==> src/rtl/transmit_protocol.sv <==
// rtl/transmit_protocol.sv - single-wire S_Data frame serializer (preamble, packet, idle gap)
module transmit_protocol #(
    parameter int              PKT_W    = 55,
    parameter int              PRE_W    = 6,
    parameter logic [PRE_W-1:0] PREAMBLE = 6'b011111,
    parameter int              GAP      = 2
) (
    input  logic             clk,
    input  logic             rst,
    input  logic [PKT_W-1:0] packet_in,
    input  logic             send,
    output logic             tx_ready,
    output logic             S_Data,
    output logic             tx_done
);

    // Counter wide enough for the longest phase (the data phase counts PKT_W-1 down to 0).
    localparam int CW = $clog2(PKT_W + 1);
    // Power-of-two view of the bit sources so the counter indexes them without width games.
    localparam int EW = 1 << CW;

    typedef enum logic [1:0] {
        ST_IDLE = 2'd0,
        ST_PRE  = 2'd1,
        ST_DATA = 2'd2,
        ST_GAP  = 2'd3
    } state_t;

    state_t           state;
    state_t           state_n;
    logic [CW-1:0]    bit_cnt;
    logic [CW-1:0]    cnt_n;
    logic [PKT_W-1:0] shift;
    logic [PKT_W-1:0] shift_n;
    logic             s_data_n;
    logic             ready_n;
    logic             done_n;
    logic             accept;
    logic [EW-1:0]    pre_ext;
    logic [EW-1:0]    shift_ext;

    assign accept    = send && tx_ready;
    assign pre_ext   = EW'(PREAMBLE);
    assign shift_ext = EW'(shift_n);

    // State, counter, packet latch and all outputs are registered; reset abandons any frame.
    always_ff @(posedge clk) begin
        if (rst) begin
            state    <= ST_IDLE;
            bit_cnt  <= '0;
            shift    <= '0;
            S_Data   <= 1'b1;
            tx_ready <= 1'b1;
            tx_done  <= 1'b0;
        end else begin
            state    <= state_n;
            bit_cnt  <= cnt_n;
            shift    <= shift_n;
            S_Data   <= s_data_n;
            tx_ready <= ready_n;
            tx_done  <= done_n;
        end
    end

    // Next-state sequencing; the line value is chosen from the state/count being entered so the
    // registered S_Data lines up with the bit the counter points at.
    always_comb begin
        state_n  = state;
        cnt_n    = bit_cnt;
        shift_n  = shift;
        done_n   = 1'b0;
        s_data_n = 1'b1;
        ready_n  = 1'b0;

        case (state)
            ST_IDLE: begin
                if (accept) begin
                    state_n = ST_PRE;
                    cnt_n   = CW'(PRE_W - 1);
                    shift_n = packet_in;
                end
            end
            ST_PRE: begin
                if (bit_cnt == '0) begin
                    state_n = ST_DATA;
                    cnt_n   = CW'(PKT_W - 1);
                end else begin
                    cnt_n = bit_cnt - CW'(1);
                end
            end
            ST_DATA: begin
                if (bit_cnt == '0) begin
                    state_n = ST_GAP;
                    cnt_n   = CW'(GAP - 1);
                    done_n  = 1'b1;
                end else begin
                    cnt_n = bit_cnt - CW'(1);
                end
            end
            ST_GAP: begin
                if (bit_cnt == '0) begin
                    state_n = ST_IDLE;
                end else begin
                    cnt_n = bit_cnt - CW'(1);
                end
            end
            default: begin
                state_n = ST_IDLE;
                cnt_n   = '0;
            end
        endcase

        case (state_n)
            ST_PRE:  s_data_n = pre_ext[cnt_n];
            ST_DATA: s_data_n = shift_ext[cnt_n];
            default: s_data_n = 1'b1;
        endcase

        ready_n = (state_n == ST_IDLE);
    end

endmodule

==> config.mk <==
export PLATFORM = ihp-sg13g2
export DESIGN_NAME = transmit_protocol
export DESIGN_NICKNAME = d
export VERILOG_FILES = /design/src/rtl/transmit_protocol.sv
export SDC_FILE = /design/constraint.sdc
export NUM_CORES = 1
export LEC_CHECK = 0
export BUFFER_PORTS_ARGS = -buffer_cell sg13g2_buf_2
export CORE_UTILIZATION = 64
export CTS_BUF_LIST = sg13g2_buf_4
export DETAILED_ROUTE_END_ITERATION = 8
export PLACE_DENSITY = 0.94
export RECOVER_POWER = 50
export SKIP_LAST_GASP = 1
export SYNTH_ARGS = -nofsm -noshare
export SYNTH_HDL_FRONTEND = slang
export SYNTH_SLANG_ARGS = --single-unit
==> constraint.sdc <==
create_clock -name clk -period 2.9 [get_ports clk]
set_input_delay 0.145 -clock clk [delete_from_list [all_inputs] [get_ports clk]]
set_output_delay 0.145 -clock clk [all_outputs]
set_load 0.05 [all_outputs]
## Word level (Yosys, flattened, before mapping)

Memory sizes are Yosys's and may differ from the RTL's.
Cells that the tools add are included.

| word-level totals | value |
|---|---|
| logic and storage cells | 37 |
| output and inout bits | 3 |
| memories kept | 1 |
| bits of input ports | 58 |
| bits in registers | 66 |
| ROM bits | 64 |

Memory list:

| name | depth | bits a word | rd ports | clocked after memory_dff | write ports | RTL line | text |
|---|---|---|---|---|---|---|---|
| (no name shown) | 64 | 1 | 1 | 0 | 0 | 114 | `ST_PRE: s_data_n = pre_ext[cnt_n];` |

| cells by class | value |
|---|---|
| bitwise operators | 1 |
| mux-type cells | 17 |
| reduce and logical (&&, ||, !) cells | 5 |
| add/subtract/negate cells | 1 |
| $lt $le $gt $ge | 1 |
| equality and inequality tests | 5 |

Operators with widths:

| kind | number |
|---|---|
| two-way mux 55 bit | 2 |
| two-way mux 6 bit | 4 |
| case mux 6 bit (4 select lines) | 1 |
| two-way mux 2 bit | 4 |
| case mux 2 bit (4 select lines) | 1 |
| less-than comparator 6 x 7 -> 1 bit, second input constant | 1 |
| binary-select mux 1 bit (select 6 bit) | 1 |
| equality test 2 bit, second input constant | 3 |
| logical NOT 6 bit | 1 |
| subtractor 6 x 1 -> 6 bit, second input constant | 1 |
| equality test 2 x 1 -> 1 bit, second input constant | 2 |
| logical NOT 2 bit | 2 |
| two-way mux 1 bit | 3 |
| case mux 1 bit (2 select lines) | 1 |
| OR reduction 2 bit | 1 |
| logical AND 1 bit | 1 |
| NOT 1 bit | 1 |

## Depth between registers and ports, before layout

Gate-level depths: netlist (run 1).

| logic depth | value |
|---|---|
| word-level depth | 6 |
| depth in mapped cells | 12 |
| mapped depth without buffers | 8 |

## Worst setup path before layout (run 1)

OpenSTA, ideal clock, no wires.

| timing path | value |
|---|---|
| kind | register to register |
| start | register tx_ready |
| end | register S_Data |
| path buffers | 1 |
| stages on the path, launching flop included | 10 |
| data required time | 2765 ps |
| setup time | 135 ps |
| arrival time | 1506 ps |
| slack | 1259 ps |
| period minus slack after synthesis | 1641 ps |
| path through | dfrbpq_1 -> nand2_2 -> mux2_1 -> a22oi_1 -> buf_4 -> mux2_1 -> a21o_1 -> a221oi_1 -> nor4_2 -> nor4_2 |

| on the way | value |
|---|---|
| longest elaborated chain between the ends | 6 |
| elaborated cells between the ends (all ways) | 14 |
| classes of those cells | eq/ne (2); mux (10); reduce/logical (1); memory (1) |

RTL lines:

| what | RTL line | text |
|---|---|---|
| start: declaration | 12 | `output logic tx_ready,` |
| start signal: assignment | 60 | `tx_ready <= ready_n;` |
| logical AND 1 bit * | 42 | `assign accept = send && tx_ready;` |
| two-way mux 6 bit / two-way mux 55 bit (equally long branches) | 77 | `if (accept) begin` |
| case mux 6 bit (4 select lines) / two-way mux 55 bit (equally long branches) | 75 | `case (state)` |
| memory (64 x 1 bit) / binary-select mux 1 bit (select 6 bit) (equally long branches) | n/a |  |
| two-way mux 1 bit (on tied branches) | 114, 115 |  |
| case mux 1 bit (2 select lines) * | 113 | `case (state_n)` |
| end signal: assignment | 59 | `S_Data <= s_data_n;` |
| end: declaration | 13 | `output logic S_Data,` |

Mark *: on every way between the ends. The rest lies on a longest branch, timed or not. The select of a mux whose other input is x is not followed.
A chain may end at the register's enable or synchronous reset.

## Worst setup path after layout (run 1)

| timing path | value |
|---|---|
| start | register bit_cnt[2] |
| end | register S_Data |

| on the way | value |
|---|---|
| longest elaborated chain between the ends | 6 |
| elaborated cells between the ends (all ways) | 18 |
| classes of those cells | add/sub (1); eq/ne (2); mux (13); reduce/logical (1); memory (1) |

RTL lines:

| what | RTL line | text |
|---|---|---|
| start: declaration | 31 | `logic [CW-1:0] bit_cnt;` |
| start signal: assignment | 57 | `bit_cnt <= cnt_n;` |
| subtractor 6 x 1 -> 6 bit / logical NOT 6 bit (equally long branches) | n/a |  |
| two-way mux 6 bit (on tied branches) | 101, 84, 92 |  |
| case mux 6 bit (4 select lines) | 75 |  |
| memory (64 x 1 bit) / binary-select mux 1 bit (select 6 bit) (equally long branches) | n/a |  |
| two-way mux 1 bit (on tied branches) | 114, 115 |  |
| case mux 1 bit (2 select lines) * | 113 |  |

Marks and branches as above.

==> results of run 1 <==
-- routing by layer --
| metal | GRT usage | vias to the layer above |
|---|---|---|
| Metal2 | 0.272 | 1643 |
| Metal4 | 0.00594 | 6 |
| Metal5 | 0 | - |
| Metal3 | 0.144 | 193 |
| Metal1 | - | 1822 |
-- worst max-delay path: cells and delay by family (launching register included) --
| family | cells | cell delay [ps] |
|---|---|---|
| buffers and inverters | 2 | 460 |
| DFF | 1 | 230 |
| AOI/OAI and AO/OA | 1 | 350 |
| and+or+nand+nor | 5 | 960 |
| muxes | 2 | 410 |
-- Yosys cell counts --
library cell	instances
tiehi	1
nor2_1	24
buf_8	5
buf_2	2
nand2_2	2
buf_1	25
and2_1	8
mux2_1	27
a22oi_1	4
mux4_1	3
nand2_1	105
buf_16	1
nor3_2	1
buf_4	6
or3_1	3
or4_1	1
or2_1	4
and3_1	3
xnor2_1	1
nand2b_1	15
a21oi_1	64
nor4_2	3
nor4_1	5
a221oi_1	13
nor3_1	5
nand4_1	1
xor2_1	1
inv_1	8
inv_2	1
nor2b_1	8
a21oi_2	1
o21ai_1	16
a21o_1	4
nand3_1	8
a21o_2	1
dfrbpq_1	66
-- path summary, 6_finish.rpt --
| check | from | endpoint | slack (ps) | cells after the start |
|---|---|---|---|---|
| max | bit_cnt[2]$_SDFF_PP0_ | S_Data$_SDFF_PP1_ | 390 | 10 |
| min | packet_in[48] | shift[48]$_SDFF_PP0_ | 30 | 3 |
| max reg2reg | bit_cnt[2]$_SDFF_PP0_ | S_Data$_SDFF_PP1_ | 390 | 10 |
| min reg2reg | shift[25]$_SDFF_PP0_ | shift[25]$_SDFF_PP0_ | 300 | 2 |
-- layout make-up --
| class | instances | area (um^2) | area share |
|---|---|---|---|
| tie | 66 | 479 | 0.0582 |
| multi-input combinational | 331 | 3290 | 0.400 |
| inverter | 9 | 50.8 | 0.00617 |
| clock inverter | 14 | 76.2 | 0.00926 |
| timing repair buffer | 103 | 853 | 0.104 |
| clock buffer | 17 | 247 | 0.0300 |
| sequential | 66 | 3230 | 0.393 |
-- cells by family (layout without fill, tap and decap cells) --
| kind of cell | after synthesis | count (layout) | synth area share |
|---|---|---|---|
| AOI/OAI and AO/OA | 103 | 103 | 0.147 |
| muxes | 30 | 30 | 0.0858 |
| DFF | 66 | 66 | 0.459 |
| xor gates and xnor gates | 2 | 2 | 0.00412 |
| other | 1 | 66 | 0.00103 |
| buffers and inverters | 48 | 143 | 0.0711 |
| and+or+nand+nor | 196 | 196 | 0.232 |
-- state kept, by name, indices dropped and copies added, names as in the netlist --
signal and flops:
state 2, S_Data 1, tx_ready 1, shift 55, tx_done 1, bit_cnt 6
-- metrics by stage --
| stage | total power [W] | hold WS [ps] |
|---|---|---|
| after global placement | 0.00321 | 284 |
| after global routing | 0.00396 | 10.0 |
| final | 0.00375 | 32.6 |
| after floorplan | 0.00307 | 251 |
| after CTS | 0.00374 | 18.1 |
| after detailed placement | 0.00328 | 291 |
-- power breakdown --
group          switching, W  internal, W
combinational      0.000930     0.000746
sequential        0.0000982      0.00152
clock              0.000225     0.000228
==> results.md, run 1 <==
- First-pass DRT Iterations: 5
- Worst Max-Slew Pin Slew: 455 ps
- Ranking of synthesized cells by area: dfrbpq_1 (46%), nand2_1 (11%), a21oi_1 (8.2%), mux2_1 (7.0%), a221oi_1 (2.7%)
- Maximum fanout along the worst path: 8
- Metal4 routed WL: 1.04 mm
- Syn Std Cell Area: 7040 um^2
- Max-cap violations: 0
- CP most frequent cell: nor4_2
- RSZ-0062 raised after global routing: no
- Drt total wl: 14.0 mm
- Ratio of cells with drive above 1 in the final layout: 0.135
- RD Place Congestion: 0.522
- Top cell type's share of synthesized area: 0.459
- Pin count of the biggest net entering global routing: 17
- PostCTS Resize Cnt: 0
- Syn. warnings: 1
- Vias in the first global route: 3651
- Number of core rows: 27
- Setup violators final: 0
- WS Path Type: flip-flop to flip-flop
- Antenna violations before repair: 0
- Netlist cell types: 36
- I/O Buffers: 60
- DRT Metal2 WL: 7.45 mm
- Seq/Total Area, Yosys: 0.459
- Final nets: 652
- Pins Over Slew Limit: 0
- Diodes inserted: 0
- Clock transition at the registers of the reported paths: 40 ps
- Clk_skew: 2.95 ps
- GRT Util Overall: 0.101
- Placed cell area: 7920 um^2
- Max clock buf depth: 2
- Most frequent cells in the layout: nand2_1 (106), dfrbpq_1 (66), tiehi (66)
- CP Cell Sequence: nor4_2 > nand3_1 > a21oi_1 > buf_1 > buf_1 > mux2_1 > mux4_1 > and2_1 > nor4_2 > nor4_2
- Setup ws final: 389 ps
- Flops & latches, synth: 66
- Number of buffers created by CTS: 17
- Routed Antenna Nets: 0
- Initial Util: 0.660
- Peak supply drop: 6040 uV
- DIE HEIGHT: 140 um
- First-pass GRT wire length: 22.7 mm
- Slew headroom: 0.818
- Post-Syn Instances: 446
- Vias per cell: 6.05
- Worst skew pair latency: 280 ps
- Max Used Layer: Metal5
- Total die area: 19600 um^2
- I/O Pins: 61
- Gr ovfl total: 0
- DR WL Metal3: 5.50 mm
- Most common cell after layout, fill and taps aside: nand2_1
- Post-CTS Hold Fix Bufs: 0
- Avg Cell Area, Syn: 15.8 um^2
- Hold Fails Final Rpt: 0
- Detailed Place HPWL: 11.1 mm
- Iter 0 DRT Violations: 316
- Wirelength per Cell: 23.1 um
- Arr. time, crit path: 2670 ps
- Dpl ws: 580 ps
- CORE AREA: 10700 um^2
- Setup TNS: 0 ps
- Dpl cells: 575
- Clock sinks: 66
- Drt drc: 0
- FMAX: 398 MHz
- Yosys top cell by area: dfrbpq_1
- Max-fanout violation count: 1
- Area growth, synth to finish: 16.9%
- Crit-path max cell delay: 350 ps
- TritonCTS clock tree: built
- Violated checks: fanout limit
- Postcts setup bufs: 0
- Design area: 8230 um^2
- Final-layout fill cell count: 455
- Worst Setup Start Kind: flip-flop
- Outcome: complete, but fails checks
- H-tree depth: 4
- Clock root cell: buf_4
- Tapcell Cnt: 0
- Layout Cells excl Fill: 606
- Power density over cell area: 455 nW/um^2
- Period utilization: 0.866
- Final Core Density: 0.771
- Vias post-DR: 3664
- Min Tclk post-route: 2510 ps
- CP Capture Type: flip-flop
- Crit-path slowest cell: a21oi_1
- Die width: 140 um
- HP Class: input port to flip-flop
- Worst EP required: 3060 ps
- Static leakage: 199 nW
Power figures use the tool's default switching activity.
==> run 2, diff against run 1 <==
- BUFFER_PORTS_ARGS: -buffer_cell sg13g2_buf_2 -> -buffer_cell sg13g2_buf_4
==> run 2 against run 1 <==
Compared with the run above:
- the flow still finishes with violations (fanout limit)
- highest routed layer unchanged
- core utilization up 3.8 points
- via count up 0.38%
- cell count up 0.99%
- critical endpoint unchanged
- critical path depth down 1
- largest cell class unchanged
- global-route usage up 0.61 points
- hold slack worse by 7.0 ps
==> results.md, run 2 (synthesized netlist as in run 1, its figures left out) <==
- Drt drc: 0 (unchanged)
- H-tree depth: 4 (unchanged)
- Diodes inserted: 0 (unchanged)
- Switch share: 0.337 (was 0.334)
- Drt total wl: 14.8 mm (was 14.0 mm)
- Largest Register: shift (unchanged)
- Area growth, synth to finish: 22.6% (was 16.9%)
- Metal3 GRT Util: 0.148 (was 0.144)
- CORE AREA: 10700 um^2 (unchanged)
- Busiest grt layer: Metal2 (unchanged)
- TritonCTS clock tree: built (unchanged)
- Number of flip-flops in the largest register: 55 (unchanged)
- GRT Util Overall: 0.108 (was 0.101)
- Crit-path max cell delay: 390 ps (was 350 ps)
- Period utilization: 0.817 (was 0.866)
- Max-fanout violation count: 1 (unchanged)
- Vias post-DR: 3678 (was 3664)
- Biggest regs: shift x55, bit_cnt x6, state x2 (unchanged)
- First-pass GRT wire length: 23.6 mm (was 22.7 mm)
- Violated checks: fanout limit (unchanged)
- Most frequent cells in the layout: nand2_1 (106), buf_4 (74), dfrbpq_1 (66), tiehi (66), a21oi_1 (65) (was nand2_1 (106), dfrbpq_1 (66), tiehi (66))
- Max-cap violations: 0 (unchanged)
- Arr. time, crit path: 2530 ps (was 2670 ps)
- Clk_skew: 7.88 ps (was 2.95 ps)
- WS Path Type: flip-flop to flip-flop (unchanged)
- CP Capture Type: flip-flop (unchanged)
- Setup violators final: 0 (unchanged)
- Number of core rows: 27 (unchanged)
- Pins Over Slew Limit: 0 (unchanged)
- Slew headroom: 0.840 (was 0.818)
- DIE HEIGHT: 140 um (unchanged)
- Metal4 global-route usage: 0.0133 (was 0.00594)
- Ratio of cells with drive above 1 in the final layout: 0.132 (was 0.135)
- Tapcell Cnt: 0 (unchanged)
- Vias in the first global route: 3636 (was 3651)
- Peak supply drop: 5460 uV (was 6040 uV)
- Clock sinks: 66 (unchanged)
- RD Place Congestion: 0.545 (was 0.522)
- Hold depth: 3 (unchanged)
- WP buf/inv: 1 (was 2)
- Setup TNS: 0 ps (unchanged)
- Worst Max-Slew Pin Slew: 402 ps (was 455 ps)
- PostCTS Resize Cnt: 0 (unchanged)
- Clock transition at the registers of the reported paths: 50 ps (was 40 ps)
- CP most frequent cell: nor4_2 (unchanged)
- Detailed Place HPWL: 11.4 mm (was 11.1 mm)
- Clock root cell: buf_4 (unchanged)
- Total die area: 19600 um^2 (unchanged)
- Clock power share: 0.122 (was 0.121)
- Worst Reg-to-Reg Cells: 9 (was 10)
- Wirelength per Cell: 24.2 um (was 23.1 um)
- I/O Pins: 61 (unchanged)
- RSZ-0062 raised after global routing: no (unchanged)
- CP Depth: 9 (was 10)
- I/O Buffers: 60 (unchanged)
- Int Pwr: 0.00251 W (was 0.00249 W)
- Seq pwr share: 0.428 (was 0.432)
- Power density over cell area: 439 nW/um^2 (was 455 nW/um^2)
- Die width: 140 um (unchanged)
- Outcome: complete, but fails checks (unchanged)
- Max clock buf depth: 2 (unchanged)
- Final nets: 658 (was 652)
- Final Core Density: 0.809 (was 0.771)
- Pin count of the biggest net entering global routing: 17 (unchanged)
- NetSw: 0.00128 W (was 0.00125 W)
- Metal2 Usage GRT: 0.287 (was 0.272)
- Vias per cell: 6.01 (was 6.05)
- Worst Setup Start Kind: flip-flop (unchanged)
- Number of buffers created by CTS: 17 (unchanged)
- Maximum fanout along the worst path: 7 (was 8)
- CP Cell Sequence: nor4_2 > nand3_1 > a21oi_1 > buf_1 > mux4_1 > nor2_1 > a221oi_1 > nor4_1 > nor4_2 (was nor4_2 > nand3_1 > a21oi_1 > buf_1 > buf_1 > mux2_1 > mux4_1 > and2_1 > nor4_2 > nor4_2)
- Combinational Power Share: 0.450 (was 0.447)
- Static leakage: 189 nW (was 199 nW)
- HP Class: input port to flip-flop (unchanged)
- Worst skew pair latency: 290 ps (was 280 ps)
- Min Tclk post-route: 2370 ps (was 2510 ps)
- First-pass DRT Iterations: 5 (unchanged)
- Routed Antenna Nets: 0 (unchanged)
- Most common cell after layout, fill and taps aside: nand2_1 (unchanged)
- Iter 0 DRT Violations: 324 (was 316)
- Gr ovfl total: 0 (unchanged)
- Hold Fails Final Rpt: 0 (unchanged)
- Worst EP required: 3060 ps (about the same)
- Antenna violations before repair: 0 (unchanged)
- Crit-path slowest cell: a21oi_1 (unchanged)
- Initial Util: 0.660 (unchanged)
- CP delay by family, top: simple AND/OR/NAND/NOR gates (unchanged)
- FMAX: 422 MHz (was 398 MHz)
## run 2: changes by cell type in the layout (fill, tap and decap cells not counted)
| cell | previous run | this run |
|---|---|---|
| buf_2 | 58 | 0 |
| dlygate4sd3_1 | 0 | 6 |
| buf_1 | 45 | 46 |
| buf_4 | 17 | 74 |
## run 2: power by group through the flow
stage          combinational, W  clock [W]  sequential, W
5_1_grt                 0.00187   0.000507        0.00164
4_1_cts                 0.00169   0.000466        0.00162
3_3_place_gp            0.00161          0        0.00162
2_1_floorplan           0.00147          0        0.00160
3_5_place_dp            0.00167          0        0.00163
6_report                0.00171   0.000462        0.00162
## run 2: final cells by class
class / instances / area, um^2
clock buffers: 17 / 247
clock inverters: 14 / 76.2
fillers: 400 / 2040
inverters: 9 / 50.8
multi-input cells: 331 / 3290
flip-flops and latches: 66 / 3230
tie cells: 66 / 479
repair buffers: 109 / 1260
## run 2: through the flow
| stage | cells | setup WS [ps] | power, W | hold WS (ps) | area [um^2] |
|---|---|---|---|---|---|
| 6_report | 612 | 532 | 0.00379 | 25.6 | 8640 |
| 5_1_grt | 612 | 323 | 0.00401 | 3.15 | 8640 |
| 4_1_cts | 606 | 715 | 0.00377 | 5.54 | 8570 |
| 3_5_place_dp | 575 | 740 | 0.00330 | 290 | 8250 |
| 3_3_place_gp | 575 | 846 | 0.00323 | 286 | 8250 |
| 2_1_floorplan | 511 | 1260 | 0.00307 | 251 | 7520 |
## run 2: path summary, 6_finish.rpt
check                           slack, ps                    to             startpoint
worst max register to register        530     S_Data$_SDFF_PP1_  bit_cnt[2]$_SDFF_PP0_
worst min-delay path                   30  shift[50]$_SDFF_PP0_          packet_in[50]
worst max-delay path                  530     S_Data$_SDFF_PP1_  bit_cnt[2]$_SDFF_PP0_
worst min register to register        300  shift[41]$_SDFF_PP0_   shift[41]$_SDFF_PP0_
## run 2: timing repair
item / CTS / global route
endpoints found under the hold margin: 0 / 6
setup buffers: 0 / 0
hold buffers: 0 / 6
endpoints found under the setup margin: 0 / 0
## run 2: routing by layer
metal   wire [um]  vias to the layer above
Metal1          -                     1832
Metal2       7780                     1624
Metal3       5650                      220
Metal4       1360                        2
Metal5         30                        -
## run 2: worst register-to-register path, stage by stage, from the launching register on
cell and delay, ps:
dfrbpq_1 230, nor4_2 300, nand3_1 330, a21oi_1 390, buf_1 270, mux4_1 270
nor2_1 60, a221oi_1 90, nor4_1 210, nor4_2 90
==> run 3, diff against run 2 <==
- CORE_UTILIZATION: 64 -> 53
- PLACE_DENSITY: 0.94 -> 0.83
- clock period: 2.9 -> 1.9 ns (I/O delays scaled with it)
==> run 3 against run 2 <==
Compared with the run above:
- the run still ends with fanout limit unresolved
- fmax rose by 30%
- sequential share of layout area decreased by 3.6 points
- critical endpoint unchanged
- wire length increased by 7.2%
- cell count is 9.6% higher
- first-iteration DRC count is 23% lower
- clock skew shrank 4.1 ps
==> results.md, run 3 (synthesized netlist as in run 1, its figures left out) <==
- CORE AREA: 13000 um^2 (was 10700 um^2)
- Violated checks: fanout limit (unchanged)
- Area growth, synth to finish: 35.8% (was 22.6%)
- Pins Over Slew Limit: 0 (unchanged)
- Initial Util: 0.541 (was 0.660)
- Max-fanout violation count: 1 (unchanged)
- I/O Pins: 61 (unchanged)
- Outcome: complete, but fails checks (unchanged)
- Number of buffers created by CTS: 17 (unchanged)
- Min Tclk post-route: 1820 ps (was 2370 ps)
- Wirelength per Cell: 23.7 um (was 24.2 um)
- I/O Buffers: 60 (unchanged)
- H-tree depth: 4 (unchanged)
- Dpl ws: 86.4 ps (was 740 ps)
- Setup crit end: S_Data$_SDFF_PP1_ (unchanged)
- Slew headroom: 0.907 (was 0.840)
- Gr ovfl total: 0 (unchanged)
- Reg-to-Reg End: S_Data$_SDFF_PP1_ (unchanged)
- CP startpoint: state[0]$_SDFF_PP0_ (was bit_cnt[2]$_SDFF_PP0_)
- RSZ-0062 raised after global routing: yes (was no)
- Max-cap violations: 0 (unchanged)
- Clk_skew: 3.79 ps (was 7.88 ps)
- Drt total wl: 15.9 mm (was 14.8 mm)
- Hold Fails Final Rpt: 0 (unchanged)
- Placed cell area: 8380 um^2 (was 8250 um^2)
- Final Core Density: 0.735 (was 0.809)
- R2R Setup Slk: 80 ps (was 530 ps)
- Maximum fanout along the worst path: 8 (was 7)
- Max Used Layer: Metal5 (unchanged)
- Ratio of cells with drive above 1 in the final layout: 0.145 (was 0.132)
- Drt drc: 0 (unchanged)
- Worst Reg-to-Reg Cells: 11 (was 9)
- DRT Metal2 WL: 8.86 mm (was 7.78 mm)
- Setup violators final: 0 (unchanged)
- Worst Max-Slew Pin Slew: 234 ps (was 402 ps)
- Clock sinks: 66 (unchanged)
- Arr. time, crit path: 1980 ps (was 2530 ps)
- FMAX: 550 MHz (was 422 MHz)
- Antenna violations before repair: 0 (unchanged)
- Routed Antenna Nets: 0 (unchanged)
- Hold depth: 3 (unchanged)
- Pin count of the biggest net entering global routing: 17 (unchanged)
- Final nets: 717 (was 658)
- CP Capture Type: flip-flop (unchanged)
- Setup TNS: 0 ps (unchanged)
- Max clock buf depth: 2 (unchanged)
- Number of flip-flops in the largest register: 55 (unchanged)
- HP Class: input port to flip-flop (unchanged)
- Biggest regs: shift x55, bit_cnt x6, state x2 (unchanged)
- WS Path Type: flip-flop to flip-flop (unchanged)
- Vias per cell: 5.78 (was 6.01)
- Most common cell after layout, fill and taps aside: nand2_1 (unchanged)
- Most frequent cells in the layout: nand2_1 (105), buf_4 (76), dfrbpq_1 (66), tiehi (66), a21oi_1 (64) (was nand2_1 (106), buf_4 (74), dfrbpq_1 (66), tiehi (66), a21oi_1 (65))
- Detailed Place HPWL: 11.6 mm (was 11.4 mm)
- Design area: 9570 um^2 (was 8640 um^2)
- Period utilization: 0.957 (was 0.817)
- Dpl cells: 586 (was 575)
- Power density over cell area: 637 nW/um^2 (was 439 nW/um^2)
- First-pass DRT Iterations: 4 (was 5)
- Iter 0 DRT Violations: 251 (was 324)
- Worst Setup Start Kind: flip-flop (unchanged)
- Worst EP required: 2060 ps (was 3060 ps)
- Die width: 150 um (was 140 um)
- DIE HEIGHT: 150 um (was 140 um)
- DR WL Metal3: 5.92 mm (was 5.65 mm)
- Metal4 routed WL: 1.04 mm (was 1.36 mm)
- Tapcell Cnt: 0 (unchanged)
- Worst flop-to-flop path startpoint: state[0]$_SDFF_PP0_ (was bit_cnt[2]$_SDFF_PP0_)
- Worst skew pair latency: 280 ps (was 290 ps)
- Diodes inserted: 0 (unchanged)
- GRT Util Overall: 0.0978 (was 0.108)
- Layout Cells excl Fill: 671 (was 612)
- Vias in the first global route: 3943 (was 3636)
- TritonCTS clock tree: built (unchanged)
- Static leakage: 290 nW (was 189 nW)
- Setup ws final: 81.8 ps (was 532 ps)
- Peak supply drop: 7370 uV (was 5460 uV)
- Total die area: 22600 um^2 (was 19600 um^2)
- Clock root cell: buf_4 (unchanged)
- Largest Register: shift (unchanged)
- Number of core rows: 30 (was 27)
- Vias post-DR: 3876 (was 3678)
- Clock transition at the registers of the reported paths: 40 ps (was 50 ps)
- RD Place Congestion: 0.523 (was 0.545)
- First-pass GRT wire length: 25.0 mm (was 23.6 mm)
==> run 3: layout make-up <==
type / instances / area [um^2]
multi-input cells: 331 / 3310
flip-flops and latches: 66 / 3230
clock inverters: 14 / 76.2
inverters: 9 / 50.8
clock buffers: 17 / 247
tie cells: 66 / 479
fillers: 550 / 3440
repair buffers: 168 / 2170
==> run 3: worst min path at each step <==
stage / start / to / slack [ps]
4_1_cts: packet_in[21] / shift[21]$_SDFF_PP0_ / 3
2_1_floorplan: packet_in[0] / shift[0]$_SDFF_PP0_ / 200
3_5_place_dp: rst / shift[29]$_SDFF_PP0_ / 260
3_3_place_gp: rst / shift[29]$_SDFF_PP0_ / 260
5_1_grt: packet_in[21] / shift[21]$_SDFF_PP0_ / 10
6_report: packet_in[21] / shift[21]$_SDFF_PP0_ / 20
==> run 3: repair_timing <==
item                       in CTS  in global routing
setup endpoints to repair       0                  2
hold buffers                   51                  0
resized for setup               0                  4
setup buffers                   0                  3
hold endpoints to repair       50                  0
==> run 3: stage by stage <==
stage	hold slack, ps	power (W)
5_1_grt	11.2	0.00642
6_report	21.1	0.00610
3_5_place_dp	261	0.00522
2_1_floorplan	201	0.00468
3_3_place_gp	259	0.00513
4_1_cts	3.17	0.00599
==> run 3: per-layer routing <==
| metal | up-vias | global-route usage |
|---|---|---|
| Metal2 | 1742 | 0.270 |
| Metal4 | 5 | 0.00246 |
| Metal1 | 1953 | - |
| Metal3 | 176 | 0.135 |
| Metal5 | - | 0 |
==> run 3: worst max-delay path: stages, from the launching register on <==
cell	delay, ps
dfrbpq_1	220
buf_1	140
nor2_1	70
buf_1	150
and2_1	130
a21oi_2	140
buf_8	140
mux2_1	170
mux4_1	200
nand2b_1	90
a221oi_1	180
nor4_2	70
==> run 3: report_power, final <==
part / internal, W / total (W) / switching [W]
clock network: 0.000347 / 0.000695 / 0.000347
registers: 0.00232 / 0.00247 / 0.000154
logic: 0.00142 / 0.00293 / 0.00151
